File: src/rtl/cp0_irq_timer_pkg.sv
// Shared definitions for the CP0 interrupt/timer unit.
//  - CP0 register numbers and select values decoded by the unit.
//  - Read-mux selector enum and the address decode helpers.
package cp0_irq_timer_pkg;

  localparam int unsigned REG_NUM_W = 5;
  localparam int unsigned SEL_W     = 3;

  localparam logic [REG_NUM_W-1:0] REG_COUNT   = 5'd9;
  localparam logic [REG_NUM_W-1:0] REG_COMPARE = 5'd11;
  localparam logic [REG_NUM_W-1:0] REG_CAUSE   = 5'd13;

  localparam logic [SEL_W-1:0] SEL_BASE         = 3'd0;
  // Cause select 1 exposes the edge latches and takes write-1-to-clear.
  localparam logic [SEL_W-1:0] CAUSE_SEL_IRQCLR = 3'd1;

  typedef enum logic [1:0] {
    RD_NONE    = 2'd0,
    RD_COUNT   = 2'd1,
    RD_COMPARE = 2'd2,
    RD_IRQCLR  = 2'd3
  } rd_sel_e;

  function automatic logic reg_hit(input logic [REG_NUM_W-1:0] reg_num,
                                   input logic [SEL_W-1:0]     sel,
                                   input logic [REG_NUM_W-1:0] want_reg,
                                   input logic [SEL_W-1:0]     want_sel);
    return (reg_num == want_reg) && (sel == want_sel);
  endfunction

  function automatic rd_sel_e decode_rd(input logic [REG_NUM_W-1:0] reg_num,
                                        input logic [SEL_W-1:0]     sel);
    rd_sel_e r;
    if (reg_hit(reg_num, sel, REG_COUNT, SEL_BASE)) begin
      r = RD_COUNT;
    end else if (reg_hit(reg_num, sel, REG_COMPARE, SEL_BASE)) begin
      r = RD_COMPARE;
    end else if (reg_hit(reg_num, sel, REG_CAUSE, CAUSE_SEL_IRQCLR)) begin
      r = RD_IRQCLR;
    end else begin
      r = RD_NONE;
    end
    return r;
  endfunction

endpackage

File: src/rtl/cp0_irq_timer_if.sv
// CP0 access bus between WB (master) and the interrupt/timer unit (slave).
//  wen/reg_num/sel/reg_in : MTC0 commit and register address (also MFC0 address)
//  status_im/ie/exl       : Status fields gating the interrupt request
//  reg_out                : MFC0 read data
//  int_req                : interrupt to be taken by WB
interface cp0_irq_timer_if;
  import cp0_irq_timer_pkg::*;

  logic                 wen;
  logic [REG_NUM_W-1:0] reg_num;
  logic [SEL_W-1:0]     sel;
  logic [31:0]          reg_in;
  logic [7:0]           status_im;
  logic                 status_ie;
  logic                 status_exl;
  logic [31:0]          reg_out;
  logic                 int_req;

  modport master (
    output wen, reg_num, sel, reg_in, status_im, status_ie, status_exl,
    input  reg_out, int_req
  );

  modport slave (
    input  wen, reg_num, sel, reg_in, status_im, status_ie, status_exl,
    output reg_out, int_req
  );

endinterface

File: src/rtl/cp0_irq_timer_irq_sync.sv
// One external interrupt line: synchroniser, rising-edge detect and a sticky
// latch whose clear loses to a simultaneous set.
//  clk, reset : clock, async active-low reset
//  d          : asynchronous interrupt input
//  clr        : write-1-to-clear strobe for the latch
//  pend       : pending level fed to Cause.IP (latch in edge mode, synced level otherwise)
//  latched    : latch state for readback (0 in level mode)
module cp0_irq_timer_irq_sync #(
  parameter int unsigned STAGES = 2,
  parameter bit          EDGE   = 1'b0
) (
  input  logic clk,
  input  logic reset,
  input  logic d,
  input  logic clr,
  output logic pend,
  output logic latched
);

  logic [STAGES-1:0] sync_r;
  logic              s_d_r;
  logic              latch_r;
  logic              s_s;
  logic              rise_s;

  assign s_s    = sync_r[STAGES-1];
  assign rise_s = s_s & ~s_d_r;

  // Synchroniser chain plus one-cycle delayed copy for edge detection
  always_ff @(posedge clk or negedge reset) begin
    if (!reset) begin
      sync_r <= {STAGES{1'b0}};
      s_d_r  <= 1'b0;
    end else begin
      sync_r <= {sync_r[STAGES-2:0], d};
      s_d_r  <= s_s;
    end
  end

  // Edge latch: a rising edge on the same clock as a clear keeps the latch set
  always_ff @(posedge clk or negedge reset) begin
    if (!reset) begin
      latch_r <= 1'b0;
    end else if (rise_s) begin
      latch_r <= 1'b1;
    end else if (clr) begin
      latch_r <= 1'b0;
    end else begin
      latch_r <= latch_r;
    end
  end

  assign pend    = EDGE ? latch_r : s_s;
  assign latched = EDGE ? latch_r : 1'b0;

endmodule

File: src/rtl/cp0_irq_timer.sv
// CP0 interrupt/timer unit: Count (with prescaler and debug freeze), Compare,
// Cause.TI, Cause.IP assembly from synchronised external lines, interrupt
// request and the MFC0 read mux for the registers it owns.
//  clk, reset : clock, async active-low reset
//  bus        : CP0 access bus (slave side): MTC0 commits, Status, reg_out, int_req
//  count_stop : freezes Count and the prescaler
//  irq_in     : asynchronous external interrupt lines
//  count, compare, cause_ti, cause_ip : architectural register state
module cp0_irq_timer
  import cp0_irq_timer_pkg::*;
#(
  parameter int unsigned NUM_HW_IRQ  = 5,
  parameter logic [5:0]  EDGE_MASK   = 6'h0,
  parameter int unsigned SYNC_STAGES = 2,
  parameter int unsigned COUNT_DIV   = 2,
  parameter int unsigned TIMER_IP    = 7
) (
  input  logic                  clk,
  input  logic                  reset,
  cp0_irq_timer_if.slave        bus,
  input  logic                  count_stop,
  input  logic [NUM_HW_IRQ-1:0] irq_in,
  output logic [31:0]           count,
  output logic [31:0]           compare,
  output logic                  cause_ti,
  output logic [7:0]            cause_ip
);

  localparam int unsigned DIV_W = (COUNT_DIV > 1) ? $clog2(COUNT_DIV) : 1;
  localparam logic [DIV_W-1:0] DIV_LAST = DIV_W'(COUNT_DIV - 1);

  logic [DIV_W-1:0]      div_r;
  logic                  wr_count_s;
  logic                  wr_compare_s;
  logic                  wr_cause_s;
  logic                  wr_irqclr_s;
  logic                  tick_s;
  logic [NUM_HW_IRQ-1:0] clr_s;
  logic [NUM_HW_IRQ-1:0] hw_pend_s;
  logic [NUM_HW_IRQ-1:0] latched_s;
  logic [5:0]            pend_ext_s;
  logic [7:0]            ip_next_s;
  logic [31:0]           rd_data_s;
  rd_sel_e               rd_sel_s;

  assign wr_count_s   = bus.wen & reg_hit(bus.reg_num, bus.sel, REG_COUNT, SEL_BASE);
  assign wr_compare_s = bus.wen & reg_hit(bus.reg_num, bus.sel, REG_COMPARE, SEL_BASE);
  assign wr_cause_s   = bus.wen & reg_hit(bus.reg_num, bus.sel, REG_CAUSE, SEL_BASE);
  assign wr_irqclr_s  = bus.wen & reg_hit(bus.reg_num, bus.sel, REG_CAUSE, CAUSE_SEL_IRQCLR);
  assign tick_s       = ~count_stop & (div_r == DIV_LAST);
  assign clr_s        = wr_irqclr_s ? bus.reg_in[NUM_HW_IRQ-1:0] : {NUM_HW_IRQ{1'b0}};

  // Prescaler: restarts on a Count write so the next increment is a full period away
  always_ff @(posedge clk or negedge reset) begin
    if (!reset) begin
      div_r <= {DIV_W{1'b0}};
    end else if (wr_count_s) begin
      div_r <= {DIV_W{1'b0}};
    end else if (!count_stop) begin
      div_r <= (div_r == DIV_LAST) ? {DIV_W{1'b0}} : div_r + DIV_W'(1'b1);
    end else begin
      div_r <= div_r;
    end
  end

  // Count: software write overrides the prescaled increment
  always_ff @(posedge clk or negedge reset) begin
    if (!reset) begin
      count <= 32'd0;
    end else if (wr_count_s) begin
      count <= bus.reg_in;
    end else if (tick_s) begin
      count <= count + 32'd1;
    end else begin
      count <= count;
    end
  end

  // Compare and sticky TI; a Compare write on the match clock suppresses the set
  always_ff @(posedge clk or negedge reset) begin
    if (!reset) begin
      compare  <= 32'hFFFF_FFFF;
      cause_ti <= 1'b0;
    end else if (wr_compare_s) begin
      compare  <= bus.reg_in;
      cause_ti <= 1'b0;
    end else begin
      compare  <= compare;
      cause_ti <= cause_ti | (count == compare);
    end
  end

  for (genvar i = 0; i < NUM_HW_IRQ; i++) begin : g_line
    cp0_irq_timer_irq_sync #(
      .STAGES (SYNC_STAGES),
      .EDGE   (EDGE_MASK[i])
    ) u_sync (
      .clk     (clk),
      .reset   (reset),
      .d       (irq_in[i]),
      .clr     (clr_s[i]),
      .pend    (hw_pend_s[i]),
      .latched (latched_s[i])
    );
  end

  // Next Cause.IP: software bits, hardware lines, timer ORed into its chosen bit
  always_comb begin
    pend_ext_s = 6'd0;
    pend_ext_s[NUM_HW_IRQ-1:0] = hw_pend_s;
    ip_next_s = {pend_ext_s, 2'b00};
    if (wr_cause_s) begin
      ip_next_s[1:0] = bus.reg_in[9:8];
    end else begin
      ip_next_s[1:0] = cause_ip[1:0];
    end
    ip_next_s[TIMER_IP] = ip_next_s[TIMER_IP] | cause_ti;
  end

  // Cause.IP register
  always_ff @(posedge clk or negedge reset) begin
    if (!reset) begin
      cause_ip <= 8'd0;
    end else begin
      cause_ip <= ip_next_s;
    end
  end

  // MFC0 read mux for the registers owned here
  always_comb begin
    rd_sel_s  = decode_rd(bus.reg_num, bus.sel);
    rd_data_s = 32'd0;
    case (rd_sel_s)
      RD_COUNT:   rd_data_s = count;
      RD_COMPARE: rd_data_s = compare;
      RD_IRQCLR:  rd_data_s[NUM_HW_IRQ-1:0] = latched_s;
      default:    rd_data_s = 32'd0;
    endcase
  end

  assign bus.reg_out = rd_data_s;
  assign bus.int_req = bus.status_ie & ~bus.status_exl & (|(cause_ip & bus.status_im));

endmodule
File: src/flat_wrapper.sv
// flat-port wrapper written by rule: the top's interface ports become plain ports
module cp0_irq_timer_flat import cp0_irq_timer_pkg::*;
#(
  parameter int unsigned NUM_HW_IRQ  = 5,
  parameter logic [5:0]  EDGE_MASK   = 6'h0,
  parameter int unsigned SYNC_STAGES = 2,
  parameter int unsigned COUNT_DIV   = 2,
  parameter int unsigned TIMER_IP    = 7
)
  (clk, reset, count_stop, irq_in, count, compare, cause_ti, cause_ip, bus_wen, bus_reg_num, bus_sel, bus_reg_in, bus_status_im, bus_status_ie, bus_status_exl, bus_reg_out, bus_int_req);
  cp0_irq_timer_if bus_i ();
  input  logic clk;
  input  logic reset;
  input  logic count_stop;
  input  logic [NUM_HW_IRQ-1:0] irq_in;
  output logic [31:0] count;
  output logic [31:0] compare;
  output logic cause_ti;
  output logic [7:0] cause_ip;
  input wire logic [$bits(bus_i.wen)-1:0] bus_wen;
  input wire logic [$bits(bus_i.reg_num)-1:0] bus_reg_num;
  input wire logic [$bits(bus_i.sel)-1:0] bus_sel;
  input wire logic [$bits(bus_i.reg_in)-1:0] bus_reg_in;
  input wire logic [$bits(bus_i.status_im)-1:0] bus_status_im;
  input wire logic [$bits(bus_i.status_ie)-1:0] bus_status_ie;
  input wire logic [$bits(bus_i.status_exl)-1:0] bus_status_exl;
  output wire logic [$bits(bus_i.reg_out)-1:0] bus_reg_out;
  output wire logic [$bits(bus_i.int_req)-1:0] bus_int_req;
  assign bus_i.wen = bus_wen;
  assign bus_i.reg_num = bus_reg_num;
  assign bus_i.sel = bus_sel;
  assign bus_i.reg_in = bus_reg_in;
  assign bus_i.status_im = bus_status_im;
  assign bus_i.status_ie = bus_status_ie;
  assign bus_i.status_exl = bus_status_exl;
  assign bus_reg_out = bus_i.reg_out;
  assign bus_int_req = bus_i.int_req;
  cp0_irq_timer #(.NUM_HW_IRQ(NUM_HW_IRQ), .EDGE_MASK(EDGE_MASK), .SYNC_STAGES(SYNC_STAGES), .COUNT_DIV(COUNT_DIV), .TIMER_IP(TIMER_IP)) u_core (.clk(clk), .reset(reset), .bus(bus_i), .count_stop(count_stop), .irq_in(irq_in), .count(count), .compare(compare), .cause_ti(cause_ti), .cause_ip(cause_ip));
endmodule
File: config.mk
export PLATFORM = ihp-sg13g2
export DESIGN_NAME = cp0_irq_timer_flat
export DESIGN_NICKNAME = d
export VERILOG_FILES = /design/src/rtl/cp0_irq_timer_pkg.sv /design/src/rtl/cp0_irq_timer_if.sv /design/src/rtl/cp0_irq_timer_irq_sync.sv /design/src/rtl/cp0_irq_timer.sv /design/src/flat_wrapper.sv
export SDC_FILE = /design/constraint.sdc
export NUM_CORES = 1
export LEC_CHECK = 0
export BUFFER_PORTS_ARGS = -buffer_cell sg13g2_buf_2
export CORE_MARGIN = 25
export CORE_UTILIZATION = 35
export DETAILED_ROUTE_END_ITERATION = 7
export PLACE_DENSITY = 0.56
export REMOVE_ABC_BUFFERS = 1
export SLEW_MARGIN = 30
export SYNTH_ARGS = -nofsm -noshare
export SYNTH_HDL_FRONTEND = slang
export SYNTH_SLANG_ARGS = --single-unit
File: constraint.sdc
create_clock -name clk -period 1.58 [get_ports clk]
set_input_delay 0.158 -clock clk [delete_from_list [all_inputs] [get_ports clk]]
set_output_delay 0.158 -clock clk [all_outputs]
set_load 0.05 [all_outputs]
**Word level (Yosys, flattened, before mapping)**

Cells that the tools add are included.

- Input port bits: 59
- Word-level logic and storage cells: 49
- Flip-flop bits (word level): 84

- Add/subtract/negate cells: 2
- Reductions and logical operators: 7
- Eq/ne operators: 8
- Mux-type cells: 11
- Bitwise logic cells: 10

Operators by type and width:

| operator | number |
|---|---|
| 32-bit 2-to-1 mux | 2 |
| 27-bit one-hot mux with 2 select lines | 1 |
| 32-bit by 1-bit adder with 32-bit output, second input constant | 1 |
| 32-bit == test | 1 |
| 5-bit by 4-bit == test with 1-bit output, second input constant | 3 |
| 5-bit one-hot mux with 2 select lines | 1 |
| 8-bit AND | 1 |
| 8-bit OR reduction | 1 |
| 1-bit AND | 6 |
| 2-bit 2-to-1 mux | 3 |
| 1-bit logical AND | 4 |
| 1-bit 2-to-1 mux | 4 |
| 3-bit by 1-bit == test with 1-bit output, second input constant | 1 |
| 3-bit zero test | 1 |
| 2-bit by 1-bit == test with 1-bit output, second input constant | 1 |
| 2-bit == test, second input constant | 1 |
| 2-bit by 1-bit != test with 1-bit output, second input constant | 1 |
| 1-bit NOT | 2 |
| 2-bit nonzero test | 1 |
| 1-bit adder, second input constant | 1 |
| 1-bit OR | 1 |

**Depth between registers and ports, before layout**

Gate-level depths: netlist (run 1).

- Depth after elaboration: 7
- Depth in mapped cells: 8
- Depth with buffers taken out: 5

**Hierarchy**

From an unflattened synthesis (run 1), not the netlist that was laid out.

- Cell total of the unflattened synthesis: 553
- Area, all modules: 8703.5 um^2

By module, submodules not included:

| module | seq. area each (um^2) | area each (um^2) | cells each | instances |
|---|---|---|---|---|
| cp0_irq_timer | 3625.2 | 8141.0 | 533 | 1 |
| cp0_irq_timer_irq_sync | 98.0 | 112.5 | 4 | 5 |

**Least setup slack after synthesis (run 1)**

No wires, ideal clock.

- Path type: register to register
- Start: register u_core.count[3]
- End: register u_core.count[20]
- Buffers on the path: 2
- Stages on the path, launching flop included: 8
- Data arrival time: 1.328 ns
- Setup slack: 0.124 ns
- Setup time: 0.128 ns
- Required time: 1.452 ns
- Cell sequence: dfrbpq_1 -> buf_4 -> nand4_1 -> nor4_2 -> buf_2 -> nand3_1 -> xor2_1 -> o21ai_1

- Word-level cells in the longest chain between the ends: 3

RTL lines:

| item | line | text |
|---|---|---|
| start: declaration | cp0_irq_timer.sv:23 | `output logic [31:0] count,` |
| start signal: assignment | cp0_irq_timer.sv:71 | `count <= bus.reg_in;` |
| start signal: assignment | cp0_irq_timer.sv:73 | `count <= count + 32'd1;` |
| start signal: assignment | cp0_irq_timer.sv:75 | `count <= count;` |
| 32-bit by 1-bit adder with 32-bit output | cp0_irq_timer.sv:73 |  |
| 32-bit 2-to-1 mux | cp0_irq_timer.sv:72 | `end else if (tick_s) begin` |
| 32-bit 2-to-1 mux | cp0_irq_timer.sv:70 | `end else if (wr_count_s) begin` |

No other way between the ends. The select of a mux whose other input is x is not followed.
A chain may end at the register's enable or synchronous reset.

**Worst setup path after layout (run 1)**

- Start: register u_core.count[2]
- End: register u_core.count[15]

Same word-level chain as after synthesis.

==> results of run 1 <==
through the flow:
step / total power, uW / cell area (um^2) / instances / TNS (ns)
final: 6525 / 11420 / 792 / 0
after global routing: 6752 / 11420 / 792 / 0
after CTS: 6577 / 11400 / 791 / 0
after detailed placement: 4279 / 10230 / 740 / -0.2061
after global placement: 4265 / 10210 / 738 / 0
after floorplan: 3867 / 7987 / 491 / -91.44
power by group:
part / internal [uW] / total (uW) / switching [uW]
clock: 1540 / 2250 / 709
combinational: 377 / 1050 / 671
sequential: 3120 / 3230 / 111
total: 5030 / 6530 / 1490
kinds of logic after synthesis:
kind of cell | share of synthesized area
compound gates | 0.1072
xor+xnor | 0.1105
buf+inv | 0.06006
flops | 0.4972
mux | 0.01315
simple gates | 0.2120
cells in the final DEF, fill, tap and decap left out, types with 12 or more instances in the layout:
cell type and instances:
xnor2_1 15, buf_16 16, a21oi_1 61, nand2b_1 29, nand3_1 12, nand4_1 16, buf_2 169, dfrbpq_1 84
inv_1 50, buf_1 69, xor2_1 48, nand2_1 70, o21ai_1 32, dlygate4sd3_1 23, nor2_1 39
worst reg2reg max path, delay by kind of cell, from the launching register on:
kind                   cells  stage delay (ns)
AND/OR/NAND/NOR            3             0.56
XOR/XNOR                   1             0.13
flip-flops                 1             0.23
buffers and inverters      1             0.23
AO/OA/AOI/OAI              1             0.09
layer usage:
layer	GRT usage	vias to the layer above	wire [um]
Metal1	-	2321	-
Metal2	0.1788	1938	12530
Metal3	0.1206	24	10400
Metal4	0	0	98
Metal5	0	-	0
final cells by class:
cell class,count,share of cell area
timing repair buffer,272,0.2290
inverter,38,0.01812
multi-input combinational,369,0.3210
sequential,84,0.3605
clock buffer,17,0.06564
clock inverter,12,0.005722
final timing paths:
check | slack (ns) | endpoint | cells past startpoint
setup / recovery | 0.22 | u_core.count[15] | 6
hold / removal | 0.01 | u_core.compare[6] | 2
setup reg to reg | 0.22 | u_core.count[15] | 6
hold reg to reg | 0.19 | u_core.cause_ip[4] | 0
max in group asynchronous | 1.01 | u_core.compare[25] | 3
min in group asynchronous | 0.10 | u_core.count[19] | 1
timing repair:
item / in CTS / in global routing
endpoints found under the setup margin: 0 / 0
hold buffers: 22 / 1
hold endpoints to repair: 22 / 1
flip-flops by register name, summed over array words and instances, names as in the netlist:
register	flops
u_core.cause_ip	8
u_core.compare	32
u_core.g_line.u_sync.sync_r	10
u_core.count	32
u_core.cause_ti	1
u_core.div_r	1
==> results_dict.tcl, run 1 <==
set metrics [dict create \
    critPathArrivalTime_ns 1.52 \
    route.detailed.drc 0 \
    regArea_um2 4115 \
    syn_inst 529 \
    cp-start-kind "flip-flop" \
    relSlewSlack 0.8788 \
    die_h_um 203.8 \
    gp_congestion 0.6085 \
    crit_family "simple AND/OR/NAND/NOR gates" \
    grt_usage 0.07334 \
    die-area_um2 41530 \
    tapCellCount 0 \
    slowest_stage "dfrbpq_1" \
    hold_class "in2reg" \
    yosysSeqAreaShare 0.4972 \
    crit_type "reg2reg" \
    drt-total-wl_mm 23.03 \
    cts_buffer_depth 2 \
    post-place-ws_ns -0.06033 \
    drt_iter0_drc 141 \
    grt_max_degree 17 \
    dp_hpwl_mm 18.93 \
    cts_buffers 17 \
    ys.flop_type "dfrbpq_1" \
    grt_first_pass_wirelength_mm 34.11 \
    cp.required_ns 1.74 \
    clk-insertion-delay-late_ns 0.29 \
    crit_fanout 8 \
    min_from "bus_reg_in[6]" \
    status "finished with violations" \
    hold_violations 0 \
    antenna_found_initial 0 \
    start_util 0.3575 \
    drv_slew 0 \
    cp_slowest_stage_delay_ns 0.23 \
    max_freq_mhz 734.4 \
    fin_nets 841 \
    ys_top_cells_by_count "84 x dfrbpq_1, 70 x nand2_1, 61 x a21oi_1" \
    synthesis.area_um2 8277 \
    crit_path_cell_trace "nand4_1, nor4_2, buf_1, nand4_1, xor2_1, o21ai_1" \
    port_buffers 164 \
    die_w_um 203.8 \
    fin_skew_ns 0.004114 \
    period_needed_ns 1.362 \
    cts_tree "done" \
    post_cts.repair.setup_buffers 0 \
    power_density_nw_per_um2 571.6 \
    drt_first_pass_iters 4 \
    avgSynthCellArea_um2 15.65 \
    num_io_pins 165 \
    cap_violations 0 \
    grt_pass1_vias 4640 \
    finalSetupViolCount 0 \
    num_antenna_cells 0 \
    rsz0062_at_grt "false" \
    synth_most_common_cell "dfrbpq_1" \
    ant_nets 0 \
    worstReg2RegStart "u_core.count[2]" \
    synth_seq_cells 84 \
    fin_crit_sh 0.8618 \
    cpMostUsedCell "nand4_1" \
    vias 4283 \
    core_region_area_um2 23150 \
    synth_top_area_share 0.4972 \
    cts_root_buffer "buf_8" \
    cp-end-kind "flip-flop" \
    drv_fanout 1 \
    cts_resized 0 \
    utilization 0.4931 \
    rows 40 \
    nFillCells 1372 \
    synth_cell_types 26 \
    clock_sinks 84 \
    htree_levels 4 \
    setup_ws_ns 0.2183 \
    timing.hold.ws_ns 0.01329 \
    violations "fanout limit" \
    synth_area_leaders "dfrbpq_1 50%, xor2_1 8.4%, a21oi_1 6.7%" \
    power.static_leakage_uw 0.8056 \
    multi_input_area_um2 3665 \
    vias_per_cell 5.408 \
    grt-ovfl-total 0 \
    tightest_slew_ns 0.3038 \
    detail_route.wl_per_cell_um 29.07 \
    cts.clk_slew.worst_paths_ns 0.03 \
    yosys_warnings 1 \
    startpoint "u_core.count[2]" \
    synth_area_leader_cell "dfrbpq_1" \
    path_buf_inv 1 \
    ir_worst_vdd_mv 7.708 \
    layout-drive-gt1-share 0.2500 \
    area_growth_pct 37.92 \
]
No activity file was read; power rests on OpenSTA's default activity.
==> run 2: changes to the inputs <==
Settings changed: CORE_UTILIZATION 35 to 52, PLACE_DENSITY 0.56 to 0.8.
==> run 2 against run 1 <==
  * The flow still finishes with violations (fanout limit)
  * Critical path depth increased by 1
  * First-iteration DRC count increased by 79%
  * Count of clock-buffer cells in the layout unchanged
==> results_dict.tcl, run 2 (synthesis gave the netlist of run 1 again) <==
set metrics [dict create \
    status "finished with violations" \
    violations "fanout limit" \
    hold_violations 0 \
    antenna_found_initial 0 \
    rsz0062_at_grt "false" \
    dpl.cell_count 730 \
    gr-usage-metal3 0.1316 \
    tapCellCount 0 \
    clock_sinks 84 \
    fin_nets 847 \
    fin_crit_sh 0.8997 \
    largestRegisters "u_core.compare x32, u_core.count x32, u_core.g_line.u_sync.sync_r x10" \
    ir_worst_vdd_mv 9.815 \
    power.static_leakage_uw 0.3238 \
    cap_violations 0 \
    fin_setup_tns_ns 0 \
    num_antenna_cells 0 \
    cts_resized 0 \
    drv_slew 0 \
    route.detailed.drc 0 \
    final_cell_mix "167 x buf_2, 84 x dfrbpq_1, 71 x buf_1, 70 x nand2_1, 61 x a21oi_1" \
    power_density_nw_per_um2 506.7 \
    drt-total-wl_mm 22.12 \
    finalPower_uw 5645 \
    dp_hpwl_mm 17.71 \
    layout-drive-gt1-share 0.2356 \
    crit_type "in2out" \
    nFillCells 695 \
    detail_route.wl_per_cell_um 27.72 \
    rows 32 \
    grt_usage 0.09460 \
    cts_buffers 17 \
    post-place-ws_ns 0.1336 \
    drt_iter0_drc 252 \
    grt_busiest_layer "Metal2" \
    layout.cells.non_filler 798 \
    drv_fanout 1 \
    cp-end-kind "output port" \
    crit_fanout 8 \
    die_w_um 176.2 \
    drt_first_pass_iters 4 \
    vias 4536 \
    vias_per_cell 5.684 \
    gp_congestion 0.5535 \
    final_common_cell "buf_2" \
    cts_buffer_depth 2 \
    relSlewSlack 0.8843 \
    grt.metal4_usage 0.0005756 \
    htree_levels 4 \
    setup_ws_ns 0.1585 \
    critPathArrivalTime_ns 1.26 \
    core_region_area_um2 15150 \
    num_io_pins 165 \
    die_h_um 176.2 \
    tightest_slew_ns 0.2901 \
    hold_class "in2async" \
    grt_max_degree 17 \
    ant_nets 0 \
    grt_pass1_vias 4590 \
    timing.hold.ws_ns 0.05928 \
    start_util 0.5462 \
    cp-start-kind "input port" \
    period_needed_ns 1.422 \
    grt-ovfl-total 0 \
    area_growth_pct 34.59 \
    die-area_um2 31030 \
    cts_tree "done" \
    cts.clk_slew.worst_paths_ns 0.03 \
    max_freq_mhz 703.5 \
    finalSetupViolCount 0 \
    cts_root_buffer "buf_4" \
    metal2_usage 0.2612 \
    clk-insertion-delay-late_ns 0.33 \
    port_buffers 164 \
    fin_skew_ns 0.006278 \
    grt_first_pass_wirelength_mm 32.93 \
    cp.required_ns 1.42 \
]
[run 2: cell count changes in the layout (fill, tap and decap cells not counted), sizes merged]
cell | previous run | this run
buf | 266 | 258
dlygate4sd3 | 23 | 37
[run 2: timing repair]
action / 4_1_cts / 5_1_grt
hold buffers: 37 / 0
endpoints found under the hold margin: 63 / 0
setup endpoints to repair: 0 / 1
setup buffers: 0 / 2
[run 2: cell type report]
class | count | area [um^2] | area share
Clock buffer | 17 | 391.9 | 0.03518
Clock inverter | 12 | 65.32 | 0.005863
Inverter | 38 | 206.8 | 0.01857
Multi-Input combinational cell | 369 | 3665 | 0.3290
Sequential cell | 84 | 4115 | 0.3694
Timing Repair Buffer | 278 | 2696 | 0.2420
[run 2: per-layer routing]
layer	up-vias	wire, um
Metal1	2335	-
Metal3	120	8535
Metal5	-	2
Metal4	2	808
Metal2	2079	12780
[run 2: path summary, 6_finish.rpt]
kind                                      end                              start  cells past startpoint  slack, ns
max in group asynchronous  u_core.cause_ip[4]                              reset                      3       0.98
setup / recovery              bus_reg_out[18]                     bus_reg_num[4]                      7       0.16
min in group clk                 u_core.div_r                         count_stop                      3       0.07
setup reg to reg             u_core.count[11]                    u_core.count[3]                      7       0.16
hold / removal              u_core.compare[3]                              reset                      1       0.06
hold reg to reg            u_core.cause_ip[4]  u_core.g_line[2].u_sync.sync_r[1]                      0       0.19
[run 2: power by group]
part	switching [uW]	internal [uW]	total (uW)
sequential	135	3120	3250
clock	564	786	1350
combinational	655	390	1040
total	1350	4290	5640
[run 2: critical path: stages]
cell and delay, ns:
buf_2 0.06, or4_1 0.23, or3_1 0.15, buf_1 0.18, buf_1 0.20, a21oi_1 0.11, buf_2 0.18
[run 2: metrics by stage]
stage | util | cell area (um^2)
5_1_grt | 0.7352 | 11140
4_1_cts | 0.7337 | 11120
3_5_place_dp | 0.6637 | 10060
6_report | 0.7352 | 11140
2_1_floorplan | - | 7987
3_3_place_gp | 0.6637 | 10060
